$ cat config.mk
export PLATFORM = asap7
export DESIGN_NAME = prio10_arbiter
export DESIGN_NICKNAME = d
export VERILOG_FILES = /design/src/rtl/prio10_arbiter.sv
export SDC_FILE = /design/constraint.sdc
export NUM_CORES = 1
export LEC_CHECK = 0
export BUFFER_PORTS_ARGS = -buffer_cell BUFx2_ASAP7_75t_R
export CORE_MARGIN = 1
export CORE_UTILIZATION = 57
export CORNER = WC
export CTS_CLUSTER_DIAMETER = 10
export CTS_CLUSTER_SIZE = 25
export DETAILED_ROUTE_END_ITERATION = 8
export PLACE_DENSITY = 0.78
export SLEW_MARGIN = 20
export SYNTH_ARGS = -nofsm -noshare
export SYNTH_HDL_FRONTEND = slang
export SYNTH_SLANG_ARGS = --single-unit
$ cat constraint.sdc
# times in ps, capacitances in fF
create_clock -name clk -period 560 [get_ports clk]
set_clock_uncertainty 5 [all_clocks]
set_input_delay 112 -clock clk [delete_from_list [all_inputs] [get_ports clk]]
set_output_delay 112 -clock clk [all_outputs]
set_load 2 [all_outputs]
$ cat src/rtl/prio10_arbiter.sv
// prio10_arbiter: grants one shared resource to one of 10 requesters.
// Default build uses fixed priority, where the highest set index wins.
// Defining PRIO10_ROUND_ROBIN_EN switches to rotating priority, based on
// the last owner.
// A grant is non-preemptive. It is held until done, until the owner
// withdraws its request, or until TIMEOUT cycles have elapsed. Each grant
// is followed by one dead cycle (RELEASE).
//
// Ports:
//   clk      system clock, rising edge
//   rst      asynchronous active-high reset
//   req      request lines; req[k] is held by requester k until served
//   done     current owner finished; only looked at while granted
//   gnt      one-hot grant (registered), zero when idle
//   gnt_code index of granted requester 0..9 (registered), 4'd15 when idle
//   busy     high while a grant is active (registered)
//   timeout  one-cycle pulse when a grant was revoked by the timeout
module prio10_arbiter #(
  parameter int unsigned TIMEOUT = 16,
  parameter int unsigned CNT_W   = 8
) (
  input  logic       clk,
  input  logic       rst,
  input  logic [9:0] req,
  input  logic       done,
  output logic [9:0] gnt,
  output logic [3:0] gnt_code,
  output logic       busy,
  output logic       timeout
);

  typedef enum logic [1:0] {
    IDLE    = 2'd0,
    GRANT   = 2'd1,
    RELEASE = 2'd2
  } state_t;

  localparam logic [CNT_W-1:0] CNT_LAST = CNT_W'(TIMEOUT - 1);
  localparam logic [CNT_W-1:0] CNT_MAX  = '1;
  localparam logic [3:0]       NO_CODE  = 4'd15;

  state_t           state;
  logic [3:0]       owner;
  logic [CNT_W-1:0] cnt;
  logic [3:0]       pick;
  logic             owner_quit;

`ifdef PRIO10_ROUND_ROBIN_EN
  logic [3:0]  last;
  logic        found;
  int unsigned rr_idx;

  // Scan downward from last-1, wrap 0 -> 9, and end at last itself.
  always_comb begin
    pick   = last;
    found  = 1'b0;
    rr_idx = 0;
    for (int d = 1; d <= 10; d++) begin
      rr_idx = (32'(last) + 32'd10 - 32'(d)) % 32'd10;
      if (!found && req[rr_idx]) begin
        pick  = 4'(rr_idx);
        found = 1'b1;
      end
    end
  end
`else
  // Fixed priority: ascending scan, so the highest set index is kept.
  always_comb begin
    pick = 4'd0;
    for (int i = 0; i < 10; i++) begin
      if (req[i]) pick = 4'(i);
    end
  end
`endif

  // The owner ends the grant itself; such an exit never counts as a timeout.
  assign owner_quit = done || !req[owner];

  // Arbiter FSM with registered outputs.
  always_ff @(posedge clk or posedge rst) begin
    if (rst) begin
      state    <= IDLE;
      owner    <= 4'd0;
      cnt      <= '0;
      gnt      <= '0;
      gnt_code <= NO_CODE;
      busy     <= 1'b0;
      timeout  <= 1'b0;
`ifdef PRIO10_ROUND_ROBIN_EN
      last     <= 4'd9;
`endif
    end else begin
      timeout <= 1'b0;
      case (state)
        IDLE: begin
          if (|req) begin
            state    <= GRANT;
            owner    <= pick;
            cnt      <= '0;
            gnt      <= 10'(1) << pick;
            gnt_code <= pick;
            busy     <= 1'b1;
`ifdef PRIO10_ROUND_ROBIN_EN
            last     <= pick;
`endif
          end
        end
        GRANT: begin
          if (owner_quit || cnt == CNT_LAST) begin
            state    <= RELEASE;
            gnt      <= '0;
            gnt_code <= NO_CODE;
            busy     <= 1'b0;
            timeout  <= !owner_quit;
          end else if (cnt != CNT_MAX) begin
            cnt <= cnt + CNT_W'(1);
          end
        end
        RELEASE: state <= IDLE;
        default: state <= IDLE;
      endcase
    end
  end

endmodule

==> results of run 1 <==
[worst reg2reg max path: stages (launching register included)]
cell         delay [ps]
DFFASRHQNx1         144
INVx1                50
AO21x1               39
AND5x1               70
AOI21x1              42
BUFx2                57
OR4x1                61
AOI21x1              20
[metal layers]
metal,GRT usage,up-vias,wire length (um)
M6,0,0,0
M3,0.157,158,243
M4,0.0282,21,53
M2,0.188,1098,186
M5,0.0307,0,20
M7,0,-,0
M1,-,776,-
[power by group]
part,switching [mW],internal (mW)
Sequential,0.0124,0.0572
Combinational,0.0596,0.0391
Clock,0.0167,0.0190
[final cells by class]
| type | instances | area (um2) | share of cell area |
|---|---|---|---|
| multi-input cells | 118 | 12.9 | 0.403 |
| flip-flops and latches | 30 | 11.4 | 0.355 |
| repair buffers | 34 | 2.48 | 0.0773 |
| inverters | 39 | 1.72 | 0.0536 |
| well taps | 50 | 1.46 | 0.0455 |
| tie cells | 30 | 1.31 | 0.0409 |
| clock buffers | 8 | 0.816 | 0.0255 |
[sequential cells by signal, indices dropped and copies added, names as in the netlist]
register,cells
busy,1
cnt,8
timeout,1
state,2
gnt,10
gnt_code,4
owner,4
[worst min-delay path by stage]
stage | depth (start not counted) | end
final | 2 | gnt[9]$_DFFE_PP0P_
after global routing | 2 | gnt[9]$_DFFE_PP0P_
after CTS | 2 | gnt[9]$_DFFE_PP0P_
after detailed placement | 1 | gnt[6]$_DFFE_PP0P_
after global placement | 1 | gnt[6]$_DFFE_PP0P_
after floorplan | 1 | gnt[6]$_DFFE_PP0P_
[synthesized netlist by cell type (all sizes together), types with 5 or more instances]
library cell / count / area, um2
INV: 39 / 1.71
DFFASRHQN: 30 / 11.4
AO21: 17 / 1.49
AOI21: 12 / 1.40
AND3: 10 / 0.875
NAND2: 8 / 0.700
OA211: 8 / 0.933
BUF: 7 / 0.612
AND2: 6 / 0.583
AND5: 6 / 0.700
OAI21: 6 / 0.700
OR2: 6 / 0.525
OR3: 6 / 0.525
NOR2: 5 / 0.437
OR5: 5 / 0.583
[logic make-up after synthesis]
logic type                after synthesis  synth area share
other                                   1           0.00164
AOI/OAI and AO/OA                      59             0.261
xor gates and xnor gates                1           0.00602
and+or+nand+nor                        58             0.217
buffers and inverters                  46            0.0870
DFF                                    30             0.427
==> reports/qor.yml, run 1 <==
place_inst: 301
crit-reg2reg-launch: "owner[0]$_DFFE_PP0P_"
cts_root_buf: "BUFx2"
fmax_mhz: 1910
gp_congestion: 0.493
final_area_um2: 32.1
avgSynthCellArea_um2: 0.137
clkTransAtPathRegs_ps: 46
vias_per_cell: 6.64
htree_levels: 2
required_ps: 596
cpMaxStageDelayCell: "DFFASRHQNx1"
synth-seq-area-share: 0.427
post-route-period-util: 0.933
layoutNonFillerInstCount: 309
cp.arrival_ps: 558
fillers: 262
area_growth_pct: 20.4
path_common_cell: "AOI21x1"
cts_tree: "done"
setup_viol: 0
wire_per_inst_um: 1.63
dieArea_um2: 78.1
place_area_um2: 31.3
grt_max_degree: 31
maxSlewHeadroom: 0.354
rows: 25
chipHeight_um: 8.84
antenna_left: 0
grt_pass1_vias: 1922
critPathLaunch: "owner[0]$_DFFE_PP0P_"
crit_cells: 7
synth-async-reset-ratio: 1.00
crit_fanout: 9
cts_resized: 0
cts_inserted_buffers: 5
ff2ff_path_depth: 7
whs_ps: 69.3
num_vias: 2053
n_antenna_cell: 0
worst_setup_path_end_kind: "flip-flop"
ys.flop_type: "DFFASRHQNx1"
rsz0062_at_grt: "no"
maxCapViolCount: 0
setup_tns_ps: 0
drive_gt1_frac: 0.278
crit_chain: "INVx1 > AO21x1 > AND5x1 > AOI21x1 > BUFx2 > OR4x1 > AOI21x1"
dr.pass1.iters: 2
finalPower_mw: 0.204
netlist_area_um2: 26.7
final.min_clock_period_ps: 522
finalHoldViolCount: 0
critical_path_class: "flip-flop to flip-flop"
cp-start-kind: "flip-flop"
hpwl_um: 398
synth_cell_type_count: 32
fin_util: 0.698
synth_cells: 195
place.port_buffers: 28
vdd_drop_max_mv: 1.81
p_leak_nw: 302
yosysWarningCount: 1
status: "finished, final reports clean"
setup_ws_ps: 37.6
path_delay_family: "flip-flops"
slowest_delay_ps: 144
hold_class: "input port to flip-flop"
gr-total-overflow: 0
drt_wl_total_um: 504
grt.total_usage: 0.0825
drtIter0Drc: 41
initial_utilization: 0.580
cts_hold_buf: 0
critPathBufInv: 2
crit_end: "cnt[7]$_DFFE_PP0P_"
power_density_nw_per_um2: 6370
post-cts-setup-buffers: 0
final_cell_mix: "BUFx2, INVx1, DFFASRHQNx1, TIEHIx1, AO21x1"
clk_path_buf_depth: 2
grt_pass1_wl_um: 828
fin_nets: 271
place_ws_ps: 26.8
tightestPinTransition_ps: 207
ioPinCount: 29
drc: 0
clkLatencyLatePin_ps: 75
core-area_um2: 45.9
drv_slew: 0
final_common_cell: "BUFx2"
die_x_um: 8.84
reg2reg_to: "cnt[7]$_DFFE_PP0P_"
reg2reg_slack_ps: 38
cts_sinks: 30
ys_ff_latch: 30
min-delay-start: "req[9]"
Power figures use the tool's default switching activity.
==> run 2, diff against run 1 <==
- CORE_UTILIZATION: 57 -> 55
- PLACE_DENSITY: 0.78 -> 0.75
==> reports/qor.yml, run 2 (same netlist as run 1, synthesis figures left out) <==
p_int_mw: 0.115  # +0.12%
crit_fanout: 9  # unchanged
cp.arrival_ps: 563  # +5 ps
finalHoldViolCount: 0  # unchanged
drive_gt1_frac: 0.281  # +0.00278
grt.total_usage: 0.0824  # -0.000158
drt_wl_total_um: 498  # -1.2%
p_clk_frac: 0.172  # -0.002
fmax_mhz: 1920  # +0.20%
rows: 25  # unchanged
initial_utilization: 0.571  # -0.00907
setup_viol: 0  # unchanged
wire_per_inst_um: 1.61  # -1.5%
hpwl_um: 392  # -1.7%
combPwrFrac: 0.488  # +0.004
final_cell_mix: "BUFx2, INVx1, DFFASRHQNx1, TIEHIx1, AO21x1"
vdd_drop_max_mv: 1.77  # -2.5%
gp_congestion: 0.504  # +2.2%
cts_hold_buf: 0  # unchanged
drc: 0  # unchanged
power.share.switching: 0.432  # -0.00291
dr.pass1.iters: 3  # +1
pwr-share-seq: 0.340  # about the same
maxCapViolCount: 0  # unchanged
fillers: 259  # -1.1%
die_x_um: 8.96  # +1.4%
grt_pass1_vias: 1856  # -3.4%
post-cts-setup-buffers: 0  # unchanged
drv_slew: 0  # unchanged
area_growth_pct: 20.6
cts_resized: 0  # unchanged
rsz0062_at_grt: "no"
ioPinCount: 29  # unchanged
fin_util: 0.689  # -0.00935
grt_max_degree: 18  # -42%
status: "finished, final reports clean"
tightestPinTransition_ps: 144  # -62.5 ps
gr-total-overflow: 0  # unchanged
critical_path_class: "flip-flop to flip-flop"
final.min_clock_period_ps: 521  # -1.04 ps
critPathLaunch: "cnt[3]$_DFFE_PP0P_"
p_switching_mw: 0.0878  # -1.1%
cts_root_buf: "BUFx2"
largest_register: "gnt"
reg_top3: "gnt (10), cnt (8)"
worst_setup_path_end_kind: "flip-flop"
crit-reg2reg-launch: "cnt[3]$_DFFE_PP0P_"
clkLatencyLatePin_ps: 73  # about the same
num_vias: 1987  # -3.2%
layoutNonFillerInstCount: 310  # +0.32%
clkTransAtPathRegs_ps: 43  # -3 ps
multiInputGateArea_um2: 12.9  # unchanged
largest_register_ffs: 10  # unchanged
required_ps: 602  # +6 ps
hold_class: "input port to asynchronous set/reset pin"
drtIter0Drc: 31  # -24%
place_inst: 302  # +0.33%
p_leak_nw: 303  # +0.31%
vias_per_cell: 6.41  # -3.5%
cts_sinks: 30  # unchanged
chipHeight_um: 8.96  # +1.4%
seq_area_um2: 11.4  # unchanged
final_common_cell: "BUFx2"
maxSlewHeadroom: 0.549  # +0.195
antenna_left: 0  # unchanged
htree_levels: 2  # unchanged
fin_nets: 272  # +0.37%
cts_tree: "done"
place.port_buffers: 28  # unchanged
setup_tns_ps: 0  # unchanged
whs_ps: 52.9  # -16.3 ps
cts_inserted_buffers: 5  # unchanged
grt_pass1_wl_um: 830  # +0.24%
power_density_nw_per_um2: 6330  # -0.62%
dieArea_um2: 80.3  # +2.8%
cp-start-kind: "flip-flop"
n_antenna_cell: 0  # unchanged
clk_path_buf_depth: 2  # unchanged
core-area_um2: 46.7  # +1.6%
post-route-period-util: 0.931  # -0.00186
==> run 2: path summary, 6_finish.rpt <==
kind / end / slack (ps) / depth (start not counted)
max in group asynchronous: gnt[1]$_DFFE_PP0P_ / 370 / 3
hold / removal: cnt[0]$_DFFE_PP0P_ / 53 / 2
setup / recovery: cnt[2]$_DFFE_PP0P_ / 39 / 6
hold reg to reg: gnt[2]$_DFFE_PP0P_ / 76 / 1
setup reg to reg: cnt[2]$_DFFE_PP0P_ / 39 / 6
min in group clk: gnt[9]$_DFFE_PP0P_ / 72 / 2
==> run 2: metrics by stage <==
| step | total power [mW] | cell area, um2 | setup WS [ps] |
|---|---|---|---|
| finish | 0.203 | 32.1 | 38.6 |
| global route | 0.212 | 32.1 | 23.3 |
| CTS | 0.204 | 32.1 | 41.2 |
| detailed placement | 0.169 | 31.3 | 26.2 |
| global placement | 0.169 | 31.3 | 30.1 |
| floorplan | 0.153 | 27.9 | 61.1 |
==> run 2: area by class of cell <==
cell class | count | share of cell area
tie cells | 30 | 0.0408
repair buffers | 35 | 0.0794
multi-input cells | 118 | 0.402
inverters | 39 | 0.0535
clock buffers | 8 | 0.0254
well taps | 50 | 0.0454
flip-flops and latches | 30 | 0.354
==> run 2: power by group through the flow <==
stage | clock network (mW) | registers, mW | logic [mW]
floorplan | 0 | 0.0683 | 0.0851
global placement | 0 | 0.0702 | 0.0986
detailed placement | 0 | 0.0703 | 0.0986
CTS | 0.0357 | 0.0691 | 0.0990
global route | 0.0375 | 0.0701 | 0.104
finish | 0.0350 | 0.0692 | 0.0993
==> run 2: critical path, cell delays in order, from the launching register on <==
cell and delay [ps]:
DFFASRHQNx1 114, OR4x1 89, OR5x1 78, AND5x1 44, AOI21x1 60, OA21x2 59
AO221x1 42
==> run 2: layer usage <==
metal  up-vias  global-route usage  wire length, um
M7           -                   0                0
M6           0                   0                0
M5           0              0.0319               19
M4          21              0.0294               50
M3         135               0.151              238
M2        1053               0.193              189
M1         778                   -                -
==> run 3, diff against run 2 <==
- CELL_PAD_IN_SITES_DETAIL_PLACEMENT: not set -> 1
- CELL_PAD_IN_SITES_GLOBAL_PLACEMENT: not set -> 2
- CORE_UTILIZATION: 55 -> 38
- PLACE_DENSITY: 0.75 -> 0.78
- SKIP_CTS_REPAIR_TIMING: not set -> 1
==> reports/qor.yml, run 3 (same netlist as run 1, synthesis figures left out) <==
status: "finished, final reports clean"
grt_pass1_wl_um: 918  # +11%
drive_gt1_frac: 0.281  # unchanged
drtIter0Drc: 35  # +13%
vdd_drop_max_mv: 1.58  # -10%
rows: 30  # +20%
layoutNonFillerInstCount: 320  # +3.2%
antenna_left: 0  # unchanged
ioPinCount: 29  # unchanged
grt_max_degree: 31  # +13
n_antenna_cell: 0  # unchanged
dr.pass1.iters: 2  # -1
crit_fanout: 9  # unchanged
largest_register_ffs: 10  # unchanged
critPathLaunch: "owner[0]$_DFFE_PP0P_"
num_vias: 2066  # +4.0%
die_x_um: 10.4  # +16%
route.m3.wl_um: 268  # +13%
crit-reg2reg-launch: "owner[0]$_DFFE_PP0P_"
chipHeight_um: 10.4  # +16%
drv_slew: 0  # unchanged
post-route-period-util: 0.932  # about the same
final_common_cell: "BUFx2"
required_ps: 601  # about the same
grt.total_usage: 0.0662  # -0.0162
core-area_um2: 67.4  # +44%
largest_register: "gnt"
reg_top3: "gnt (10), cnt (8)"
dr_wl_m4_um: 38  # -24%
p_leak_nw: 304  # +0.38%
setup_viol: 0  # unchanged
final_cell_mix: "BUFx2, INVx1, DFFASRHQNx1, TIEHIx1, AO21x1"
drc: 0  # unchanged
grt_pass1_vias: 1940  # +4.5%
whs_ps: 63.2  # +10.2 ps
cp-start-kind: "flip-flop"
reg2reg_slack_ps: 38  # about the same
cts_tree: "done"
maxSlewHeadroom: 0.347  # -0.202
hpwl_um: 447  # +14%
gr-total-overflow: 0  # unchanged
ff2ff_path_depth: 7  # +1
dieArea_um2: 108  # +34%
fin_nets: 272  # unchanged
htree_levels: 2  # unchanged
vias_per_cell: 6.46  # +0.73%
final.min_clock_period_ps: 522  # +0.317 ps
wire_per_inst_um: 1.77  # +9.9%
clkTransAtPathRegs_ps: 48  # +5 ps
final_area_um2: 32.5  # +1.0%
place_area_um2: 31.6  # +0.93%
fmax_mhz: 1920  # about the same
tightestPinTransition_ps: 209  # +64.5 ps
place_inst: 312  # +3.3%
critical_path_class: "flip-flop to flip-flop"
gp_congestion: 0.574  # +14%
hold_class: "input port to flip-flop"
cts_inserted_buffers: 5  # unchanged
setup_tns_ps: 0  # unchanged
reg2reg_to: "cnt[7]$_DFFE_PP0P_"
power_density_nw_per_um2: 6380  # +0.75%
finalHoldViolCount: 0  # unchanged
cts_root_buf: "BUFx2"
cts_sinks: 30  # unchanged
place.port_buffers: 28  # unchanged
maxCapViolCount: 0  # unchanged
initial_utilization: 0.396  # -0.176
setup_ws_ps: 38.3  # -0.317 ps
rsz0062_at_grt: "no"
place_ws_ps: 22.7  # -3.50 ps
cp.arrival_ps: 562  # about the same
clk_path_buf_depth: 2  # unchanged
drt-m2-wl_um: 233  # +23%
crit_end: "cnt[7]$_DFFE_PP0P_"
clkLatencyLatePin_ps: 76  # +3 ps
worst_setup_path_end_kind: "flip-flop"
drt_wl_total_um: 565  # +13%
area_growth_pct: 21.8
[run 3: changes by cell type in the layout (fill, tap and decap cells not counted), sizes merged]
cell | before | now
INV | 39 | 40
BUF | 43 | 42
[run 3: layout make-up]
type,count,area (um2)
Clock inverter,1,0.0729
Sequential cell,30,11.4
Tie cell,30,1.31
Tap cell,60,1.75
Fill cell,473,34.9
Inverter,39,1.72
Multi-Input combinational cell,118,12.9
Timing Repair Buffer,35,2.55
Clock buffer,7,0.773
[run 3: power by group]
group          internal, mW  switching, mW
sequential           0.0572         0.0116
combinational        0.0399         0.0606
clock                0.0194         0.0180
total                 0.116         0.0902
[run 3: worst min-delay path by stage]
stage / start / end / slack [ps] / cells after the start
3_3_place_gp: gnt[6]$_DFFE_PP0P_ / gnt[6]$_DFFE_PP0P_ / 78 / 1
6_report: req[9] / gnt[9]$_DFFE_PP0P_ / 63 / 2
2_1_floorplan: gnt[6]$_DFFE_PP0P_ / gnt[6]$_DFFE_PP0P_ / 74 / 1
4_1_cts: req[9] / gnt[9]$_DFFE_PP0P_ / 61 / 2
3_5_place_dp: gnt[6]$_DFFE_PP0P_ / gnt[6]$_DFFE_PP0P_ / 78 / 1
5_1_grt: req[9] / gnt[9]$_DFFE_PP0P_ / 59 / 2
[run 3: routing by layer]
metal,vias up,part of all wire,global-route usage
M3,105,0.47,0.127
M7,-,0,0
M1,779,-,-
M5,0,0.042,0.0267
M6,0,0,0
M2,1159,0.41,0.150
M4,23,0.067,0.0205
[run 3: per-stage QoR]
| stage | utilization | power (mW) |
|---|---|---|
| floorplan | - | 0.153 |
| global placement | 0.469 | 0.171 |
| detailed placement | 0.469 | 0.172 |
| CTS | 0.482 | 0.208 |
| global route | 0.482 | 0.216 |
| finish | 0.482 | 0.207 |
[run 3: critical path, stage by stage (launching register included)]
cell and delay (ps):
DFFASRHQNx1 143, INVx1 49, AO21x1 39, AND5x1 70, AOI21x1 46, BUFx2 57, OR4x1 61, AOI21x1 20
